### config.mk
export PLATFORM = asap7
export DESIGN_NAME = uart_rx_frame_controller
export DESIGN_NICKNAME = d
export VERILOG_FILES = /design/src/rtl/uart_pkg.sv /design/src/rtl/uart_frame_ram.sv /design/src/rtl/uart_rx_frame_controller.sv
export SDC_FILE = /design/constraint.sdc
export NUM_CORES = 2
export LEC_CHECK = 0
export BUFFER_PORTS_ARGS = -buffer_cell BUFx4_ASAP7_75t_R
export CAP_MARGIN = 20
export CORE_ASPECT_RATIO = 0.9
export CORE_MARGIN = 1.5
export CORE_UTILIZATION = 57
export CORNER = BC
export DETAILED_ROUTE_END_ITERATION = 8
export GPL_ROUTABILITY_DRIVEN = 0
export MAX_ROUTING_LAYER = M5
export PLACE_DENSITY = 0.79
export SYNTH_ARGS = -nofsm -noshare
export SYNTH_HDL_FRONTEND = slang
export SYNTH_SLANG_ARGS = --single-unit
export TNS_END_PERCENT = 30
### constraint.sdc
# times in ps, capacitances in fF
create_clock -name clk -period 245 [get_ports clk]
set_clock_uncertainty 5 [all_clocks]
set_input_delay 12.25 -clock clk [delete_from_list [all_inputs] [get_ports clk]]
set_output_delay 12.25 -clock clk [all_outputs]
set_load 3 [all_outputs]
### src/rtl/uart_pkg.sv
// Shared state encoding and error-bit positions for the UART receive frame controller.
package uart_pkg;

   typedef enum logic [1:0] {
      ST_IDLE = 2'd0,
      ST_RECV = 2'd1,
      ST_DONE = 2'd2
   } frameState_t;

   localparam int ERR_PARITY   = 0;
   localparam int ERR_OVERFLOW = 1;
   localparam int ERR_BREAK    = 2;
   localparam int ERR_TOO_LONG = 3;
   localparam int ERR_W        = 4;

endpackage

### src/rtl/uart_frame_ram.sv
// Simple dual-port frame buffer: synchronous write, registered read with a clear
// so an out-of-range read presents zero instead of stale data.
module uart_frame_ram #(
   parameter int DEPTH  = 256,
   parameter int ADDR_W = $clog2(DEPTH),
   parameter int DATA_W = 9
) (
   input  logic              clk,
   input  logic              rst,
   input  logic              wrEn,
   input  logic [ADDR_W-1:0] wrAddr,
   input  logic [DATA_W-1:0] wrData,
   input  logic              rdEn,
   input  logic              rdClr,
   input  logic [ADDR_W-1:0] rdAddr,
   output logic [DATA_W-1:0] rdData
);

   logic [DATA_W-1:0] mem [DEPTH];

   always_ff @(posedge clk) begin
      if (wrEn) mem[wrAddr] <= wrData;
   end

   always_ff @(posedge clk) begin
      if (rst || rdClr) rdData <= '0;
      else if (rdEn)    rdData <= mem[rdAddr];
   end

endmodule

### src/rtl/uart_rx_frame_controller.sv
// Drains UartReceiver into a frame buffer, closes the frame on the rising edge of
// line silence, and holds the frame with length/error flags until the host acks it.
module uart_rx_frame_controller
   import uart_pkg::*;
#(
   parameter int DEPTH  = 256,
   parameter int ADDR_W = $clog2(DEPTH)
) (
   input  logic            clk,
   input  logic            rst,
   input  logic            enable,
   input  logic [8:0]      rx_data,
   input  logic            rx_valid,
   input  logic            rx_parity_err,
   input  logic            rx_overflow,
   input  logic            rx_break,
   input  logic            rx_silence,
   output logic            rx_req,
   output logic            frame_ready,
   output logic [ADDR_W:0] frame_len,
   output logic [3:0]      frame_err,
   input  logic            rd_en,
   output logic [8:0]      rd_data,
   input  logic            frame_ack
);

   localparam logic [ADDR_W:0] FULL = (ADDR_W+1)'(DEPTH);

   frameState_t     state, nextState;
   logic            reqQ, silenceQ, ovfPending;
   logic [ADDR_W:0] count, rdPtr;
   logic [3:0]      errFlags;
   logic            pop, storeEn, silenceRise, readReq, readStep, readEnd;

   // reqQ blocks a second pop while the receiver is still dropping rx_valid
   assign pop         = !rst && (state != ST_DONE) && enable && rx_valid && !reqQ;
   assign storeEn     = pop && (count != FULL);
   assign silenceRise = rx_silence && !silenceQ;
   assign readReq     = (state == ST_DONE) && rd_en && !frame_ack;
   assign readStep    = readReq && (rdPtr != count);
   assign readEnd     = readReq && (rdPtr == count);

   assign rx_req      = pop;
   assign frame_ready = (state == ST_DONE);
   assign frame_len   = frame_ready ? count : '0;
   assign frame_err   = frame_ready ? errFlags : '0;

   always_ff @(posedge clk) begin
      if (rst) state <= ST_IDLE;
      else     state <= nextState;
   end

   always_comb begin
      nextState = state;
      case (state)
         ST_IDLE: if (enable && pop) nextState = ST_RECV;
         ST_RECV: begin
            if (!enable)         nextState = ST_IDLE;
            else if (silenceRise) nextState = ST_DONE;
         end
         ST_DONE: if (frame_ack) nextState = ST_IDLE;
         default: nextState = ST_IDLE;
      endcase
   end

   always_ff @(posedge clk) begin
      if (rst) begin
         reqQ       <= 1'b0;
         silenceQ   <= 1'b0;
         ovfPending <= 1'b0;
         count      <= '0;
         rdPtr      <= '0;
         errFlags   <= '0;
      end else begin
         reqQ     <= pop;
         silenceQ <= rx_silence;
         if (state == ST_DONE) begin
            if (frame_ack) begin
               count                  <= '0;
               rdPtr                  <= '0;
               errFlags               <= '0;
               errFlags[ERR_OVERFLOW] <= ovfPending | rx_overflow;
               ovfPending             <= 1'b0;
            end else begin
               // overflow while the host owns the frame belongs to the next one
               if (rx_overflow) ovfPending <= 1'b1;
               if (readStep)    rdPtr      <= rdPtr + 1'b1;
            end
         end else if (!enable) begin
            count    <= '0;
            rdPtr    <= '0;
            errFlags <= '0;
         end else begin
            if (pop) begin
               if (storeEn) count <= count + 1'b1;
               else         errFlags[ERR_TOO_LONG] <= 1'b1;
               if (rx_parity_err) errFlags[ERR_PARITY] <= 1'b1;
            end
            if (rx_overflow)                      errFlags[ERR_OVERFLOW] <= 1'b1;
            if (rx_break && (state == ST_RECV))   errFlags[ERR_BREAK]    <= 1'b1;
         end
      end
   end

   uart_frame_ram #(
      .DEPTH  (DEPTH),
      .ADDR_W (ADDR_W),
      .DATA_W (9)
   ) frameRam (
      .clk    (clk),
      .rst    (rst),
      .wrEn   (storeEn),
      .wrAddr (count[ADDR_W-1:0]),
      .wrData (rx_data),
      .rdEn   (readStep),
      .rdClr  (readEnd),
      .rdAddr (rdPtr[ADDR_W-1:0]),
      .rdData (rd_data)
   );

endmodule

## Word-level counts from Yosys, hierarchy flattened

Memories as Yosys holds them, arrays and structs flattened. A register that Yosys moved wholly into a read port is not among the register bits.
Cells that the tools add are included.

- Muxes and demuxes: 28
- Bitwise operators: 1
- Reductions and logical operators: 27
- Eq/ne operators: 17
- Add/sub/neg operators: 2

Operators with widths:

| kind | count |
|---|---|
| 9-bit 2-to-1 mux | 10 |
| 9-bit by 1-bit adder with 9-bit output (second input constant) | 2 |
| 3-bit by 1-bit inequality test with 1-bit output (second input constant) | 6 |
| 4-bit 2-to-1 mux | 4 |
| 1-bit logical AND | 12 |
| 3-bit AND reduction | 4 |
| 9-bit == test | 1 |
| 1-bit 2-to-1 mux | 9 |
| 9-bit inequality test | 1 |
| 9-bit inequality test (second input constant) | 1 |
| 2-bit 2-to-1 mux | 4 |
| 2-bit AND reduction | 4 |
| 3-bit inequality test (second input constant) | 2 |
| 2-bit case mux with 3 select lines | 1 |
| 1-bit logical NOT | 4 |
| 2-bit by 1-bit inequality test with 1-bit output (second input constant) | 2 |
| 2-bit inequality test (second input constant) | 2 |
| 2-bit by 1-bit == test with 1-bit output (second input constant) | 1 |
| 2-bit == test (second input constant) | 1 |
| 2-bit logical NOT | 1 |
| 2-bit nonzero test | 1 |
| 1-bit logical OR | 1 |
| 1-bit bitwise OR | 1 |

- Register bits: 27
- RAM bits: 2,304
- Output and inout bits: 24
- Input port bits: 19
- Memories: 1
- Logic and storage cells: 86

Memories:

| name | words | bits a word | read ports | clocked after memory_dff | write ports | RTL line | source |
|---|---|---|---|---|---|---|---|
| frameRam.mem | 256 | 9 | 1 | 1 | 1 | uart_frame_ram.sv:19 | `logic [DATA_W-1:0] mem [DEPTH];` |

## Depth between registers and ports, before layout

- Depth in word-level cells: 10
- Mapped depth: 14
- Mapped depth without buffers: 8

## Cells and area by module

A second synthesis with hierarchy kept.

- Cell total of the unflattened synthesis: 12,249
- Area, all modules: 1,577.264 um^2

Modules (own cells, without submodules):

| module | seq. area each (um^2) | cells each | times used | area an instance (um^2) |
|---|---|---|---|---|
| uart_frame_ram | 674.471 | 12,033 | 1 | 1,551.647 |
| uart_rx_frame_controller | 7.873 | 216 | 1 | 25.617 |

## Worst setup path before layout

OpenSTA, ideal clock, no wires.

- Kind: register -> register
- Start: register state[1]
- End: memory frameRam.mem[116][7]
- Setup time: 15.1 ps
- Buffers on the path: 3
- Cell stages (with the launch flop): 11
- Data required time: 224.9 ps
- Setup slack: -35.1 ps
- Clock period less this slack: 280.1 ps
- Data arrival time: 260.0 ps
- Cells stage by stage: DFFHQNx1 > INVx2 > NAND2x2 > AND5x2 > AND4x1 > BUFx3 > BUFx4f > NAND2x1 > BUFx3 > NAND2x1 > OA21x2

- Longest elaborated chain between the ends: 8

RTL lines:

| what | RTL line | source |
|---|---|---|
| start, declared | uart_rx_frame_controller.sv:29 | `frameState_t state, nextState;` |
| start signal, assigned | uart_rx_frame_controller.sv:50 | `else state <= nextState;` |
| 2-bit inequality test | uart_rx_frame_controller.sv:36 | `assign pop = !rst && (state != ST_DONE) && enable && rx_valid && !reqQ;` |
| 1-bit logical AND (4 in a row) | uart_rx_frame_controller.sv:36 |  |
| named net rx_req | uart_rx_frame_controller.sv:18 | `output logic rx_req,` |
| 1-bit logical AND | uart_rx_frame_controller.sv:37 | `assign storeEn = pop && (count != FULL);` |
| 1-bit 2-to-1 mux | uart_frame_ram.sv:22 | `if (wrEn) mem[wrAddr] <= wrData;` |
| 1-bit 2-to-1 mux (not written as such) | uart_frame_ram.sv:22 |  |
| end, declared | uart_frame_ram.sv:19 |  |

The timed path passes the listed nets, and every way through them passes these cells.

## Worst setup path in the final report

- Start: register rdPtr[0]
- End: register frameRam.rdData[1] (read register of frameRam.mem)

- Longest elaborated chain between the ends: 3
- Elaborated cells between the ends (all ways): 5
- Those cells by class: eq/ne (2); reduce/logical (3)

RTL lines:

| what | RTL line | source |
|---|---|---|
| start, declared | uart_rx_frame_controller.sv:31 | `logic [ADDR_W:0] count, rdPtr;` |
| start signal, assigned | uart_rx_frame_controller.sv:87 | `if (readStep) rdPtr <= rdPtr + 1'b1;` |
| 9-bit == test | uart_rx_frame_controller.sv:41 | `assign readEnd = readReq && (rdPtr == count);` |
| 1-bit logical AND | uart_rx_frame_controller.sv:41 |  |
| 1-bit logical OR | uart_frame_ram.sv:26 | `if (rst \|\| rdClr) rdData <= '0;` |
| end, declared | uart_frame_ram.sv:16 | `output logic [DATA_W-1:0] rdData` |

Parallel ways exist; a longest one is shown, timed or not.
A chain may end at the register's enable or synchronous reset.

==> flow_summary.ini <==
[pwr]
pwr_density_cell_nw_per_um2 = 16600
p_int_mw = 22.3
power_frac_clock_pct = 46.3
peakVddDrop_mv = 11.5
swShare_pct = 20.5
power.switching_mw = 5.73
leakage_nw = 1270
combinationalPowerShare_pct = 2.4
p_seq_share_pct = 51.3

[timing]
slew_headroom_pct = 28.1
slew_viol_final = 0
layout_min_cycle_time_ps = 340
fin_tns_setup_ps = -54701
hold_viol_final = 0
rsz0062_at_grt = true
hold_ws_ps = 16.0
clock.fmax_mhz = 2950
fin_crit_sh_pct = 139
worstMarginPinSlew_ps = 230
setup_viol = 2295
worst_slack_ps = -94.5

[synthesis]
yosys_warnings = 1
synth_cell_types = 40
syn-instance-count = 11200
synth_nets = 11300
synth_flop_cell = DFFHQNx1
yosysSeqAreaShare_pct = 44.4
syn-cell-area_um2 = 1540
synth_area_per_cell_um2 = 0.137
ys_ff_latch = 2340
async_reset_ff_share_pct = 0

[route]
wl_per_cell_um = 3.45
dr_wl_m3_um = 19800
drt_iter0_drc = 3748
vias_per_cell = 9.15
ant_nets = 0
drc = 0
dr_wl_m4_um = 7490
drt_wl_total_um = 41500
wirelength_m2_um = 13100
dr.pass1.iters = 6
num_vias = 110000

[grt]
grt_max_degree = 51
grt_pass1_wl_um = 57600
overflow = 0
grt_usage_pct = 19.9
grt_pass1_vias = 93100

[placed_design]
hpwlAfterDp_um = 25600
io_buffers = 42
placed_area_um2 = 1540
placed_cells = 11400

[worst_hold_path]
hold_start = rx_data[0]
hold_class = input pin to flop

[clocking]
cts.sinks = 2340
root_buffer = BUFx16f
h-tree-depth = 3
cts_tree = built
cts_buffers = 110
path_clk_slew_ps = 22
cts_buffer_depth = 3
clock_latency_ps = 97

[die]
die_area_um2 = 3020
die_w_um = 57.7
core_area_um2 = 2690
rows = 182
start_util_pct = 57.2
pin_count = 43
die_y_um = 52.3

[critical_path]
worstPathRequired_ps = 317
r2r-start = rdPtr[0]$_SDFFE_PP0P_
cp-end-kind = flop
path_cells = BUFx6f > BUFx3 > AND2x6 > BUFx6f > BUFx12f > AO22x1 > OA211x2 > OR3x1 > AO33x2 > NOR2x1 > AO32x1
crit_family = compound AO/OA/AOI/OAI gates
cp_data_arrival_time_ps = 411
path_buf_inv = 4
crit_path_max_fanout = 37
crit_path_start_kind = flop
path_class = flop to flop
max_stage_delay_ps = 56
cp_common_cell = BUFx6f
crit_start = rdPtr[0]$_SDFFE_PP0P_
slowest_stage = DFFHQNx3

[layout]
fin_cells = 12000
layout_common_cells = AO21x1, DFFHQNx1, NOR2x1
fillers = 11500
drive_gt1_share_pct = 27.6
utilization_pct = 62.9
final_common_cell = AO21x1
nets = 11400
num_antenna_cells = 0
syn_to_final_growth_pct = 9.92
fin_area_um2 = 1690

[run_status]
status = complete, but fails checks
violations = setup timing

[flow_run]
cap_viol_max_count = 0
-- power groups by stage --
stage | Sequential (mW) | Combinational, mW | Clock (mW)
2_1_floorplan | 14.9 | 0.416 | 0
4_1_cts | 14.4 | 0.635 | 12.9
5_1_grt | 14.3 | 0.683 | 13.3
3_5_place_dp | 14.9 | 0.548 | 0
6_report | 14.4 | 0.669 | 13.0
3_3_place_gp | 14.9 | 0.545 | 0
-- through the flow --
| stage | total power, mW | setup slack [ps] |
|---|---|---|
| final | 28.0 | -94.5 |
| after global routing | 28.3 | -98.2 |
| after CTS | 27.9 | -78.6 |
| after detailed placement | 15.5 | -91.2 |
| after global placement | 15.5 | -93.7 |
| after floorplan | 15.3 | -26.7 |
-- Yosys cell counts, types with 2 or more instances --
library cell	number	area, um2
OA21x2	338	34.5
INVx1	37	1.62
AOI21x1	3	0.350
OA31x2	20	4.37
INVx2	4	0.233
AND2x2	461	40.3
BUFx3	148	12.9
AO221x1	510	74.4
OA211x2	169	19.7
AO32x1	150	17.5
AND4x1	33	3.37
OAI21x1	13	1.52
OR4x1	10	1.02
NOR2x2	4	0.583
BUFx6f	212	30.9
XOR2x2	7	1.12
AND3x1	297	26.0
OA22x2	7	1.02
OR2x2	20	1.75
DFFHQNx1	2340	682
XNOR2x2	8	1.28
AO222x2	2	0.350
AO33x2	8	1.17
AND2x4	11	1.60
AOI22x1	8	1.17
BUFx4f	4	0.467
OR5x1	2	0.233
BUFx2	764	55.7
AO21x2	100	10.2
NAND2x2	2	0.292
AO21x1	2838	248
BUFx12f	112	29.4
AO22x1	110	14.4
NOR2x1	2015	176
NAND2x1	359	31.4
OR3x1	104	9.10
-- final cells by class --
type                       instances  area [um2]  area share, %
inverter                          41        2.01          0.119
tap                              548        16.0          0.946
clock buffer                     166        61.6           3.65
sequential                      2340         682           40.4
clock inverter                    42        4.56          0.270
timing repair buffer            1280         164           9.69
multi-input combinational       7618         760           44.9
-- worst reg2reg max path: cells and delay by family, from the launching register on --
kind,cells,stage delay [ps]
AO/OA/AOI/OAI,4,137
buffers and inverters,4,69
AND/OR/NAND/NOR,3,58
flip-flops,1,56
-- routing by layer --
layer	up-vias	global-route usage (%)	share of wire (%)
M3	10100	30.8	48
M6	0	-	0
M2	59900	35.6	32
M5	0	2.38	2.6
M7	-	-	0
M1	39300	-	-
M4	815	5.65	18
-- cells by family after synthesis --
group                     share of synthesized area [%]
AOI/OAI and AO/OA                                  27.9
and+or+nand+nor                                    19.0
DFF                                                44.4
buffers and inverters                              8.54
xor gates and xnor gates                          0.156
-- what timing repair did --
| action | 4_1_cts | 5_1_grt |
|---|---|---|
| gates resized for setup | 451 | 636 |
| hold buffers | 104 | 0 |
| setup buffers | 47 | 30 |
| pin swaps | 41 | 52 |
| endpoints found under the setup margin | 2274 | 2329 |
| hold endpoints to repair | 2000 | 0 |
| cloned | 111 | 99 |
-- path summary, 6_finish.rpt --
| kind | end | slack, ps | cells past startpoint |
|---|---|---|---|
| max | frameRam.rdData[1]$_SDFFE_PP0P_ | -95 | 11 |
| max reg2reg | frameRam.rdData[1]$_SDFFE_PP0P_ | -95 | 11 |
| min reg2reg | frameRam.mem[148][0]$_DFFE_PP_ | 39 | 2 |
| min | frameRam.mem[127][0]$_DFFE_PP_ | 16 | 6 |
-- sequential cells by signal, summed over array words and instances, names as in the netlist --
register / flops
frameRam.mem: 2304
count: 9
frameRam.rdData: 9
rdPtr: 9
errFlags: 4
state: 2
ovfPending: 1
reqQ: 1
silenceQ: 1
(Power assumes the default switching activity.)
